## src/rtl/display_scan_blank_pkg.sv

```systemverilog
// rtl/display_scan_blank_pkg.sv - segment encodings and anode constants for the digit scanner
package display_scan_blank_pkg;

  // Active-low {g,f,e,d,c,b,a} patterns for the full hex set
  localparam logic [6:0] SEG_0     = 7'b1000000;
  localparam logic [6:0] SEG_1     = 7'b1111001;
  localparam logic [6:0] SEG_2     = 7'b0100100;
  localparam logic [6:0] SEG_3     = 7'b0110000;
  localparam logic [6:0] SEG_4     = 7'b0011001;
  localparam logic [6:0] SEG_5     = 7'b0010010;
  localparam logic [6:0] SEG_6     = 7'b0000010;
  localparam logic [6:0] SEG_7     = 7'b1111000;
  localparam logic [6:0] SEG_8     = 7'b0000000;
  localparam logic [6:0] SEG_9     = 7'b0010000;
  localparam logic [6:0] SEG_A     = 7'b0001000;
  localparam logic [6:0] SEG_B     = 7'b0000011;
  localparam logic [6:0] SEG_C     = 7'b1000110;
  localparam logic [6:0] SEG_D     = 7'b0100001;
  localparam logic [6:0] SEG_E     = 7'b0000110;
  localparam logic [6:0] SEG_F     = 7'b0001110;
  localparam logic [6:0] SEG_BLANK = 7'b1111111;

  // Wide enough for up to 16 digits; users slice to NUM_DIGITS
  localparam logic [15:0] ANODE_ALL_OFF = 16'hFFFF;

  function automatic logic [15:0] anode_select(input logic [3:0] idx);
    return ~(16'h0001 << idx);
  endfunction

endpackage

```

## src/rtl/display_scan_blank_if.sv

```systemverilog
// rtl/display_scan_blank_if.sv - digit/blink inputs and display drive outputs of the scanner
interface display_scan_blank_if #(
  parameter int NUM_DIGITS = 4
);
  logic                      enable_wire;
  logic [4*NUM_DIGITS-1:0]   digits_wire;
  logic [NUM_DIGITS-1:0]     dp_wire;
  logic                      blink_wire;
  logic [NUM_DIGITS-1:0]     blink_mask_wire;
  logic [NUM_DIGITS-1:0]     anode_n;
  logic [6:0]                seg_n;
  logic                      dp_n;

  modport master (
    output enable_wire, digits_wire, dp_wire, blink_wire, blink_mask_wire,
    input  anode_n, seg_n, dp_n
  );

  modport slave (
    input  enable_wire, digits_wire, dp_wire, blink_wire, blink_mask_wire,
    output anode_n, seg_n, dp_n
  );
endinterface

```

## src/rtl/display_scan_blank_seg7_decode.sv

```systemverilog
// rtl/display_scan_blank_seg7_decode.sv - combinational hex to active-low seven-segment decoder
module seg7_decode
  import display_scan_blank_pkg::*;
(
  input  logic [3:0] value,
  output logic [6:0] seg_n
);
  always_comb begin
    seg_n = SEG_BLANK;
    case (value)
      4'h0: seg_n = SEG_0;
      4'h1: seg_n = SEG_1;
      4'h2: seg_n = SEG_2;
      4'h3: seg_n = SEG_3;
      4'h4: seg_n = SEG_4;
      4'h5: seg_n = SEG_5;
      4'h6: seg_n = SEG_6;
      4'h7: seg_n = SEG_7;
      4'h8: seg_n = SEG_8;
      4'h9: seg_n = SEG_9;
      4'hA: seg_n = SEG_A;
      4'hB: seg_n = SEG_B;
      4'hC: seg_n = SEG_C;
      4'hD: seg_n = SEG_D;
      4'hE: seg_n = SEG_E;
      4'hF: seg_n = SEG_F;
      default: seg_n = SEG_BLANK;
    endcase
  end
endmodule

```

## src/rtl/display_scan_blank.sv

```systemverilog
// rtl/display_scan_blank.sv - multiplexed common-anode digit scanner with blink blanking
module display_scan_blank
  import display_scan_blank_pkg::*;
#(
  parameter int NUM_DIGITS = 4,
  parameter int SCAN_DIV   = 2
) (
  input  logic                 clk,
  input  logic                 reset_n_wire,
  display_scan_blank_if.slave  bus
);
  localparam int IDX_W = (NUM_DIGITS > 1) ? $clog2(NUM_DIGITS) : 1;
  localparam int CNT_W = (SCAN_DIV > 1) ? $clog2(SCAN_DIV) : 1;
  localparam logic [NUM_DIGITS-1:0] ANODE_OFF = ANODE_ALL_OFF[NUM_DIGITS-1:0];

  logic [CNT_W-1:0]      div_cnt, div_cnt_nxt;
  logic [IDX_W-1:0]      digit_idx, digit_idx_nxt;
  logic [3:0]            nibble;
  logic [6:0]            seg_dec;
  logic [15:0]           anode_wide;
  logic                  blank;
  logic [NUM_DIGITS-1:0] anode_nxt;
  logic [6:0]            seg_nxt;
  logic                  dp_nxt;

  always_comb begin
    div_cnt_nxt   = div_cnt + CNT_W'(1);
    digit_idx_nxt = digit_idx;
    if (div_cnt == CNT_W'(SCAN_DIV - 1)) begin
      div_cnt_nxt   = '0;
      digit_idx_nxt = (digit_idx == IDX_W'(NUM_DIGITS - 1)) ? '0 : digit_idx + IDX_W'(1);
    end
  end

  // Single decoder placed after the digit mux
  assign nibble = bus.digits_wire[4*int'(digit_idx) +: 4];

  seg7_decode u_seg7_decode (
    .value (nibble),
    .seg_n (seg_dec)
  );

  always_comb begin
    blank      = bus.blink_wire & bus.blink_mask_wire[digit_idx];
    anode_wide = anode_select(4'(digit_idx));
    anode_nxt  = ANODE_OFF;
    seg_nxt    = SEG_BLANK;
    dp_nxt     = 1'b1;
    if (!blank) begin
      anode_nxt = anode_wide[NUM_DIGITS-1:0];
      seg_nxt   = seg_dec;
      dp_nxt    = ~bus.dp_wire[digit_idx];
    end
  end

  // Disable behaves like a synchronous reset so re-enable starts a full slot at digit 0
  always_ff @(posedge clk or negedge reset_n_wire) begin
    if (!reset_n_wire) begin
      div_cnt     <= '0;
      digit_idx   <= '0;
      bus.anode_n <= ANODE_OFF;
      bus.seg_n   <= SEG_BLANK;
      bus.dp_n    <= 1'b1;
    end else if (!bus.enable_wire) begin
      div_cnt     <= '0;
      digit_idx   <= '0;
      bus.anode_n <= ANODE_OFF;
      bus.seg_n   <= SEG_BLANK;
      bus.dp_n    <= 1'b1;
    end else begin
      div_cnt     <= div_cnt_nxt;
      digit_idx   <= digit_idx_nxt;
      bus.anode_n <= anode_nxt;
      bus.seg_n   <= seg_nxt;
      bus.dp_n    <= dp_nxt;
    end
  end
endmodule

```

## src/flat_wrapper.sv

```systemverilog
// flat-port wrapper written by rule: the top's interface ports become plain ports
module display_scan_blank_flat import display_scan_blank_pkg::*;
#(
  parameter int NUM_DIGITS = 4,
  parameter int SCAN_DIV   = 2
)
  (clk, reset_n_wire, bus_enable_wire, bus_digits_wire, bus_dp_wire, bus_blink_wire, bus_blink_mask_wire, bus_anode_n, bus_seg_n, bus_dp_n);
  display_scan_blank_if #(.NUM_DIGITS(NUM_DIGITS)) bus_i ();
  input  logic clk;
  input  logic reset_n_wire;
  input wire logic [$bits(bus_i.enable_wire)-1:0] bus_enable_wire;
  input wire logic [$bits(bus_i.digits_wire)-1:0] bus_digits_wire;
  input wire logic [$bits(bus_i.dp_wire)-1:0] bus_dp_wire;
  input wire logic [$bits(bus_i.blink_wire)-1:0] bus_blink_wire;
  input wire logic [$bits(bus_i.blink_mask_wire)-1:0] bus_blink_mask_wire;
  output wire logic [$bits(bus_i.anode_n)-1:0] bus_anode_n;
  output wire logic [$bits(bus_i.seg_n)-1:0] bus_seg_n;
  output wire logic [$bits(bus_i.dp_n)-1:0] bus_dp_n;
  assign bus_i.enable_wire = bus_enable_wire;
  assign bus_i.digits_wire = bus_digits_wire;
  assign bus_i.dp_wire = bus_dp_wire;
  assign bus_i.blink_wire = bus_blink_wire;
  assign bus_i.blink_mask_wire = bus_blink_mask_wire;
  assign bus_anode_n = bus_i.anode_n;
  assign bus_seg_n = bus_i.seg_n;
  assign bus_dp_n = bus_i.dp_n;
  display_scan_blank #(.NUM_DIGITS(NUM_DIGITS), .SCAN_DIV(SCAN_DIV)) u_core (.clk(clk), .reset_n_wire(reset_n_wire), .bus(bus_i));
endmodule
```

## config.mk

```make
export PLATFORM = ihp-sg13g2
export DESIGN_NAME = display_scan_blank_flat
export DESIGN_NICKNAME = d
export VERILOG_FILES = /design/src/rtl/display_scan_blank_pkg.sv /design/src/rtl/display_scan_blank_if.sv /design/src/rtl/display_scan_blank_seg7_decode.sv /design/src/rtl/display_scan_blank.sv /design/src/flat_wrapper.sv
export SDC_FILE = /design/constraint.sdc
export NUM_CORES = 1
export LEC_CHECK = 0
export BUFFER_PORTS_ARGS = -buffer_cell sg13g2_buf_2
export CORE_UTILIZATION = 40
export DETAILED_ROUTE_END_ITERATION = 6
export PLACE_DENSITY_LB_ADDON = 0.25
export SYNTH_ARGS = -nofsm -noshare
export SYNTH_HDL_FRONTEND = slang
export SYNTH_SLANG_ARGS = --single-unit
```

## constraint.sdc

```tcl
create_clock -name clk -period 1.53 [get_ports clk]
set_input_delay 0.306 -clock clk [delete_from_list [all_inputs] [get_ports clk]]
set_output_delay 0.306 -clock clk [all_outputs]
set_load 0.005 [all_outputs]
```

; ---- Yosys cells after proc, flatten, opt, wreduce, memory -nomap -nowiden
; Memories as Yosys holds them, arrays and structs flattened.
; Index checks and enable logic that the tools add are counted.
; Widths: inputs -> output; s select.
[totals]
romBits = 112
memories = 1
elab_cells = 31
input_bits = 28
output_inout_bits = 12
reg_bits = 15
[mem_list]
columns = memory, depth, width, read_ports, rd_ports_with_merged_regs, wr, line_no
row1 = (name not given), 16, 7, 1, 0, 0, display_scan_blank_seg7_decode.sv:10  ; case (value)
[op_classes]
shifts = 2
bitwise = 3
n_lt_le_gt_ge = 1
n_eq_ne = 2
mux = 15
n_addsub = 2
[op_table]
columns = cell, count
row1 = $shiftx 16x5->4, 1
row2 = $mux 7, 2
row3 = $mux 4, 2
row4 = $mux 1, 6
row5 = $mux 2, 3
row6 = $bmux 1 s2, 2
row7 = $not 4->4, 1
row8 = $shl 1x2->4 const A, 1
row9 = $lt 2x3->1 const B, 1
row10 = $add 2x1->2 const B, 1
row11 = $eq 2x2->1 const B, 1
row12 = $ne 2x1->1 const B, 1
row13 = $add 1x1->1 const B, 1
row14 = $and 1x1->1, 1
row15 = $not 1->1, 1

; ---- Depth between registers and ports, before layout
; Gate-level depths: netlist of the first run.
[logic_depth]
word_depth = 5
ltp_mapped = 6

; ---- Hierarchy
; From an unflattened synthesis of the first run, not the netlist that was laid out.
[hier_totals]
cells_unflattened = 100
area_unflattened_um2 = 1778.0
[modules_own_cells]
columns = module, n_inst, area_per_inst_um2, cells_per_inst
row1 = display_scan_blank, 1, 1330.0, 62
row2 = seg7_decode, 1, 448.1, 38

; ---- Worst setup path after synthesis of the first run
; Ideal clock, no wire load.
[synth_path]
path_type = register to register
start = register u_core.digit_idx[0]
end = register u_core.bus.seg_n[1] (netlist name)
path_slack_ps = 421
synth_period_minus_slack_ps = 1109
n_path_buf = 1
setup_ps = 138
path_stages_with_launch = 6
arrival_time_ps = 971
path_cell_list = dfrbpq_1 buf_16 mux4_1 nor2b_2 or2_1 a221oi_1
[synth_via]
elab_chain_cells = 5
[synth_rtl]
columns = element, line_no
row1 = from (decl), display_scan_blank.sv:17  ; logic [IDX_W-1:0] digit_idx, digit_idx_nxt;
row2 = from (signal assigned), display_scan_blank.sv:72  ; digit_idx <= digit_idx_nxt;
row3 = "parallel branches: the longest is 3 deep, another holds $mem_v2 16x7", n/a
row4 = $mux 7 (*), display_scan_blank.sv:49  ; if (!blank) begin
row5 = $mux 7 (*), display_scan_blank.sv:64  ; end else if (!bus.enable_wire) begin
; Every way passes the cells marked *. The select of a mux whose other input is x is not followed.
; A chain may end at the register's enable or synchronous reset.

; ---- Worst setup path after layout of the first run
[layout_path]
start = register u_core.digit_idx[1]
end = register u_core.bus.seg_n[2] (netlist name)
[layout_via]
elab_chain_cells = 5
[layout_rtl]
columns = element, line_no
row1 = "parallel branches: the longest is 3 deep, another holds $mem_v2 16x7", n/a
row2 = $mux 7 (*), display_scan_blank.sv:49
row3 = $mux 7 (*), display_scan_blank.sv:64
; Marked as above.

==> results.py, run 1 <==
metrics = {
    "sta": {
        "finClkSkew_ns": 0.003903,
        "rsz0062_at_grt": "no",
        "slew_viol_final": 0,
        "finalSetupViolCount": 0,
        "max_freq_mhz": 765.5,
        "timing.final.crit_share": 0.8539,
        "worstMarginPinSlew_ns": 0.2400,
        "finalSetupTns_ns": 0,
        "drv_fanout": 0,
        "relSlewSlack": 0.9043,
        "hold_violations": 0,
        "whs_ns": 0.2785,
        "period_needed_ns": 1.306,
    },
    "synth": {
        "mappedNetlistNets": 117,
        "yosysWarnings": 1,
        "yosysUniqueCellTypes": 23,
        "ys_ff_latch": 15,
        "netlist_area_um2": 1651,
        "synth_top_area_cell": "dfrbpq_1",
        "synth_top_area_share": 0.4451,
        "synth_cells": 89,
        "synth_area_leaders": "dfrbpq_1 45%, mux4_1 14%, inv_1 5.6%",
        "ys_seq_area_frac": 0.4451,
        "syn_area_per_cell_um2": 18.55,
    },
    "global_route": {
        "top_usage_layer": "Metal2",
        "grt.total_usage": 0.04818,
        "grt.overflow.total": 0,
        "use_metal3": 0.07440,
        "grt_pass1_wl_um": 4881,
        "first_global_vias": 759,
        "gr-usage-metal2": 0.1245,
        "antenna_found_initial": 0,
        "grt_max_degree": 9,
        "gr-usage-metal4": 0,
    },
    "route": {
        "detail_route.wl_per_cell_um": 21.85,
        "vias": 714,
        "vias_per_cell": 5.174,
        "routed_wl_um": 3015,
        "drc": 0,
        "drt_iter0_drc": 33,
        "drt.antenna.violating_nets": 0,
        "drt_pass1_iterations": 4,
    },
    "power_and_ir_drop": {
        "p_clk_frac": 0.155,
        "switching_share": 0.1939,
        "p_leak_nw": 126.4,
        "power.total_mw": 0.9461,
        "p_sw_mw": 0.1835,
        "power_density_nw_per_um2": 471.9,
        "vdd_drop_max_mv": 1.636,
        "p_comb_frac": 0.221,
        "pwr-share-seq": 0.624,
        "p_int_mw": 0.7625,
    },
    "layout": {
        "area_delta_synth_final_pct": 21.43,
        "register_area_um2": 734.8,
        "final_util": 0.5193,
        "diodes": 0,
        "layout.nets": 167,
        "drive_above_1_share": 0.3333,
        "multi_input_area_um2": 693.1,
        "nFillCells": 227,
        "stdcell_area_um2": 2005,
    },
    "cts": {
        "h-tree-depth": 2,
        "clock_sinks": 15,
        "clk_pin_slew_worst_paths_ns": 0.05,
        "cts_max_path_buffers": 2,
        "ctsRootBufferMaster": "buf_2",
        "clk_latency_ns": 0.18,
        "ctsResizeCount": 0,
        "cts_tree": "built",
        "cts_buffers": 5,
        "hold_buffers": 0,
        "postCtsSetupBuffers": 0,
    },
    "setup_path": {
        "arrival_ns": 1.35,
        "slowest_delay_ns": 0.30,
        "r2r-start": "u_core.digit_idx[1]",
        "r2r_end": "u_core.bus.seg_n[2]",
        "crit_top_cell": "buf_1",
        "reg2reg_slack_ns": 0.22,
        "cp_max_fo": 8,
        "worst_ep_required_time_ns": 1.57,
        "path_class": "reg -> reg",
        "cpMaxStageDelayCell": "dfrbpq_1",
        "end_kind": "register",
        "r2r_cells": 6,
        "start_kind": "register",
        "cp_cell_sequence": "buf_1 -> mux4_1 -> buf_1 -> nor2_1 -> mux2_2 -> a221oi_1",
    },
    "die": {
        "ios": 40,
        "fp.dieW_um": 99.25,
        "dieArea_um2": 9850,
        "initial_utilization": 0.4276,
        "taps": 0,
        "fp-row-count": 16,
        "core_um2": 3861,
        "die_y_um": 99.25,
    },
    "outcome": {
        "status": "finished, final reports clean",
    },
    "job": {
        "maxCapViolations": 0,
    },
    "worst_hold_path": {
        "hold_class": "reg -> reg",
        "worstHoldStart": "u_core.div_cnt",
        "min_to": "u_core.div_cnt",
        "hold_depth": 1,
    },
    "place": {
        "place_congestion": 0.6044,
        "dp_hpwl_um": 2574,
        "port-buffer-count": 39,
        "placed_area_um2": 1954,
    },
}
## how the worst max path moves through the flow
| stage | from | to | slack (ns) | cells past startpoint |
|---|---|---|---|---|
| detailed placement | u_core.digit_idx[1] | u_core.bus.seg_n[2] | 0.23 | 6 |
| floorplan | u_core.digit_idx[0] | u_core.bus.seg_n[1] | 0.42 | 5 |
| CTS | u_core.digit_idx[1] | u_core.bus.seg_n[2] | 0.21 | 6 |
| global placement | u_core.digit_idx[0] | u_core.bus.seg_n[0] | 0.27 | 5 |
| finish | u_core.digit_idx[1] | u_core.bus.seg_n[2] | 0.22 | 6 |
| global route | u_core.digit_idx[0] | u_core.bus.seg_n[6] | 0.11 | 5 |
## critical path, delay by kind of cell (launching register included)
kind | cells | cell delay (ns)
flops | 1 | 0.30
buf+inv | 2 | 0.34
simple gates | 1 | 0.09
compound gates | 1 | 0.12
mux | 2 | 0.32
## final cells by class
class / instances / share of cell area
Clock buffer: 5 / 0.02262
Clock inverter: 1 / 0.002715
Inverter: 17 / 0.04615
Multi-Input combinational cell: 50 / 0.3457
Sequential cell: 15 / 0.3665
Timing Repair Buffer: 50 / 0.2163
## layout by cell type (no fill, tap or decap)
master,n
nor3_1,5
xnor2_1,1
a21oi_1,1
nor2b_2,1
nand3b_1,2
or2_1,1
a221oi_1,6
inv_1,18
xor2_1,3
and2_1,4
nor2b_1,4
nand2b_1,4
o21ai_1,5
nor2_1,2
nand2_1,4
mux2_2,1
buf_2,44
buf_1,11
dfrbpq_1,15
mux4_1,6
## power groups by stage
stage                     Clock, mW  Sequential [mW]  Combinational, mW
after floorplan                   0            0.591              0.162
after global placement            0            0.597              0.207
after detailed placement          0            0.597              0.211
after CTS                     0.152            0.591              0.212
after global routing          0.166            0.592              0.236
final                         0.147            0.591              0.209
## registers in the layout, summed over array words and instances, names as in the netlist
register,cells
u_core.bus.anode_n,4
u_core.div_cnt,1
u_core.bus.seg_n,7
u_core.bus.dp_n,1
u_core.digit_idx,2
## synthesized netlist by cell type
cell and number:
and2_1 4, o21ai_1 5, nand2_1 4, buf_1 2, inv_1 17, xnor2_1 1, or2_1 1, a21oi_1 1
buf_4 1, dfrbpq_1 15, nor2b_2 1, nor2b_1 4, mux2_2 1, buf_8 2, nand2b_1 4, mux4_1 6
xor2_1 3, nor3_1 5, nor2_1 2, nand3b_1 2, buf_2 1, a221oi_1 6, buf_16 1
## stage by stage
stage | cells | setup slack (ns)
final | 138 | 0.2236
after global placement | 132 | 0.2671
after CTS | 138 | 0.2147
after detailed placement | 132 | 0.2350
after global routing | 138 | 0.1082
after floorplan | 89 | 0.4209
## layer usage
layer	routed length, um	share of wire
Metal2	1617	0.54
Metal3	1378	0.46
Metal4	19	0.0063
Metal5	0	0
## kinds of logic (layout without fill, tap and decap cells)
logic type / after synthesis / in the layout / share of synthesized area
AO/OA/AOI/OAI: 12 / 12 / 0.08571
buffers and inverters: 24 / 73 / 0.1352
XOR/XNOR: 4 / 4 / 0.03516
flip-flops: 15 / 15 / 0.4451
multiplexers: 7 / 7 / 0.1505
AND/OR/NAND/NOR: 27 / 27 / 0.1484
Power figures use the tool's default switching activity.
==> run 2: changes to the inputs <==
--- a/config.mk
+++ b/config.mk
@@ -9,6 +9,7 @@
 export CORE_UTILIZATION = 40
 export DETAILED_ROUTE_END_ITERATION = 6
 export PLACE_DENSITY_LB_ADDON = 0.25
+export SETUP_SLACK_MARGIN = 0.4
 export SYNTH_ARGS = -nofsm -noshare
 export SYNTH_HDL_FRONTEND = slang
 export SYNTH_SLANG_ARGS = --single-unit
==> run 2 against run 1 <==
Effect of this change:
- total power grew 2.8%
- clock skew about the same
- combinational power is 12% higher
- sequential share of layout area down 1.6 points
- clock-buffer cell count is the same
- critical path depth down 1
- largest power group unchanged
- critical path type unchanged
- clock power about the same
- wire length increased by 5.7%
- core utilization increased by 2.6 points
- highest routed layer unchanged
- cell area is 5.1% higher
==> results.py, run 2 (synthesis results as in run 1) <==
metrics = {
    "outcome": {
        "status": "finished, final reports clean",
    },
    "cts": {
        "clock_sinks": 15,
        "cts_buffers": 5,
        "ctsRootBufferMaster": "buf_2",
        "clk_latency_ns": 0.18,
        "h-tree-depth": 2,
        "clk_pin_slew_worst_paths_ns": 0.05,
        "cts_max_path_buffers": 2,
        "cts_tree": "built",
    },
    "layout": {
        "regMostFlops": "u_core.bus.seg_n",
        "layout_commonest_cell": "buf_2",
        "largest_reg_flops": 7,
        "area_delta_synth_final_pct": 27.58,
        "drive_above_1_share": 0.3673,
        "final_util": 0.5456,
        "nFillCells": 216,
        "layout_common_cells": "47 x buf_2, 18 x inv_1, 15 x buf_1, 13 x dfrbpq_1",
        "reg.largest.list": "u_core.bus.seg_n: 7 flops, u_core.bus.anode_n: 4 flops, u_core.digit_idx: 2 flops",
        "instances_no_fill": 147,
        "layout.nets": 176,
        "diodes": 0,
    },
    "route": {
        "drt_pass1_iterations": 4,
        "metal4_wirelength_um": 46,
        "wl_metal3_um": 1389,
        "drt_iter0_drc": 57,
        "drc": 0,
        "vias": 746,
        "vias_per_cell": 5.075,
        "metal2_length_um": 1752,
        "drt.antenna.violating_nets": 0,
        "detail_route.wl_per_cell_um": 21.69,
        "routed_wl_um": 3188,
    },
    "sta": {
        "layout_setup_ws_ns": 0.4126,
        "drv_fanout": 0,
        "slew_viol_final": 0,
        "relSlewSlack": 0.9174,
        "max_freq_mhz": 894.9,
        "period_needed_ns": 1.117,
        "finalSetupTns_ns": 0,
        "rsz0062_at_grt": "yes",
        "finalSetupViolCount": 0,
        "timing.final.crit_share": 0.7303,
        "hold_violations": 0,
        "worstMarginPinSlew_ns": 0.2070,
        "whs_ns": 0.2785,
        "finClkSkew_ns": 0.004375,
    },
    "setup_path": {
        "r2r_cells": 5,
        "arrival_ns": 1.16,
        "slowest_delay_ns": 0.31,
        "start_kind": "register",
        "cp_max_fo": 6,
        "end_kind": "register",
        "reg2reg_slack_ns": 0.41,
        "r2r_end": "u_core.bus.seg_n[1]",
        "worst_ep_required_time_ns": 1.57,
        "path_class": "reg -> reg",
        "cpMaxStageDelayCell": "mux4_1",
        "cp_cell_sequence": "mux4_1 -> buf_1 -> nor2b_2 -> or2_1 -> a221oi_1",
        "r2r-start": "u_core.digit_idx[0]",
    },
    "die": {
        "dieArea_um2": 9850,
        "ios": 40,
        "die_y_um": 99.25,
        "fp-row-count": 16,
        "core_um2": 3861,
        "initial_utilization": 0.4276,
        "taps": 0,
        "fp.dieW_um": 99.25,
    },
    "global_route": {
        "grt_pass1_wl_um": 5061,
        "grt_max_degree": 9,
        "grt.overflow.total": 0,
        "antenna_found_initial": 0,
        "first_global_vias": 777,
        "grt.total_usage": 0.04982,
    },
    "worst_hold_path": {
        "worstHoldStart": "u_core.div_cnt",
        "min_to": "u_core.div_cnt",
        "hold_class": "reg -> reg",
        "hold_depth": 1,
    },
    "place": {
        "pre_cts_ws_ns": 0.2350,
        "dp_hpwl_um": 2574,
        "port-buffer-count": 39,
        "dp.cells": 132,
        "place_congestion": 0.6044,
    },
    "power_and_ir_drop": {
        "p_clk_frac": 0.151,
        "p_comb_frac": 0.242,
        "switching_share": 0.1969,
        "p_int_mw": 0.7809,
        "pwr-share-seq": 0.607,
        "power_density_nw_per_um2": 461.6,
        "p_sw_mw": 0.1914,
        "p_leak_nw": 122.7,
        "vdd_drop_max_mv": 1.657,
    },
    "job": {
        "maxCapViolations": 0,
    },
}
-- run 2: power groups by stage --
stage               Combinational [mW]  Clock [mW]  Sequential (mW)
finish                           0.235       0.147            0.590
global route                     0.261       0.166            0.592
CTS                              0.223       0.152            0.590
detailed placement               0.211           0            0.597
global placement                 0.207           0            0.597
floorplan                        0.162           0            0.591
-- run 2: per-layer routing --
layer / share of wire / track usage
Metal5: 0 / 0
Metal4: 0.014 / 0
Metal3: 0.44 / 0.07440
Metal2: 0.55 / 0.1321
-- run 2: how the worst max path moves through the flow --
| stage | endpoint | start | slack, ns | depth (start not counted) |
|---|---|---|---|---|
| CTS | u_core.bus.seg_n[1] | u_core.digit_idx[0] | 0.40 | 5 |
| finish | u_core.bus.seg_n[1] | u_core.digit_idx[0] | 0.41 | 5 |
| floorplan | u_core.bus.seg_n[1] | u_core.digit_idx[0] | 0.42 | 5 |
| global placement | u_core.bus.seg_n[0] | u_core.digit_idx[0] | 0.27 | 5 |
| global route | u_core.bus.seg_n[6] | u_core.digit_idx[0] | 0.33 | 4 |
| detailed placement | u_core.bus.seg_n[2] | u_core.digit_idx[1] | 0.23 | 6 |
-- run 2: final cells by class --
cell class,instances,area [um^2],area share
clock buffer,5,45.36,0.02153
clock inverter,1,5.443,0.002584
inverter,17,92.53,0.04393
multi-input combinational,50,696.7,0.3307
sequential,15,738.5,0.3506
timing repair buffer,59,528.0,0.2506
-- run 2: timing repair --
| item | in CTS | in global routing |
|---|---|---|
| hold buffers | 0 | 0 |
| setup buffers | 7 | 2 |
| pin swaps | 0 | 5 |
| gates resized for setup | 4 | 6 |
| setup endpoints to repair | 12 | 11 |
-- run 2: per-stage QoR --
step	area, um^2	power, mW
floorplan	1651	0.7533
global placement	1954	0.8038
detailed placement	1954	0.8087
CTS	2067	0.9653
global route	2107	1.018
finish	2107	0.9724
-- run 2: critical path: cells and delay by family (launching register included) --
kind | cells | cell delay [ns]
AND/OR/NAND/NOR | 2 | 0.18
AO/OA/AOI/OAI | 1 | 0.13
buffers and inverters | 1 | 0.09
flip-flops | 1 | 0.27
multiplexers | 1 | 0.31
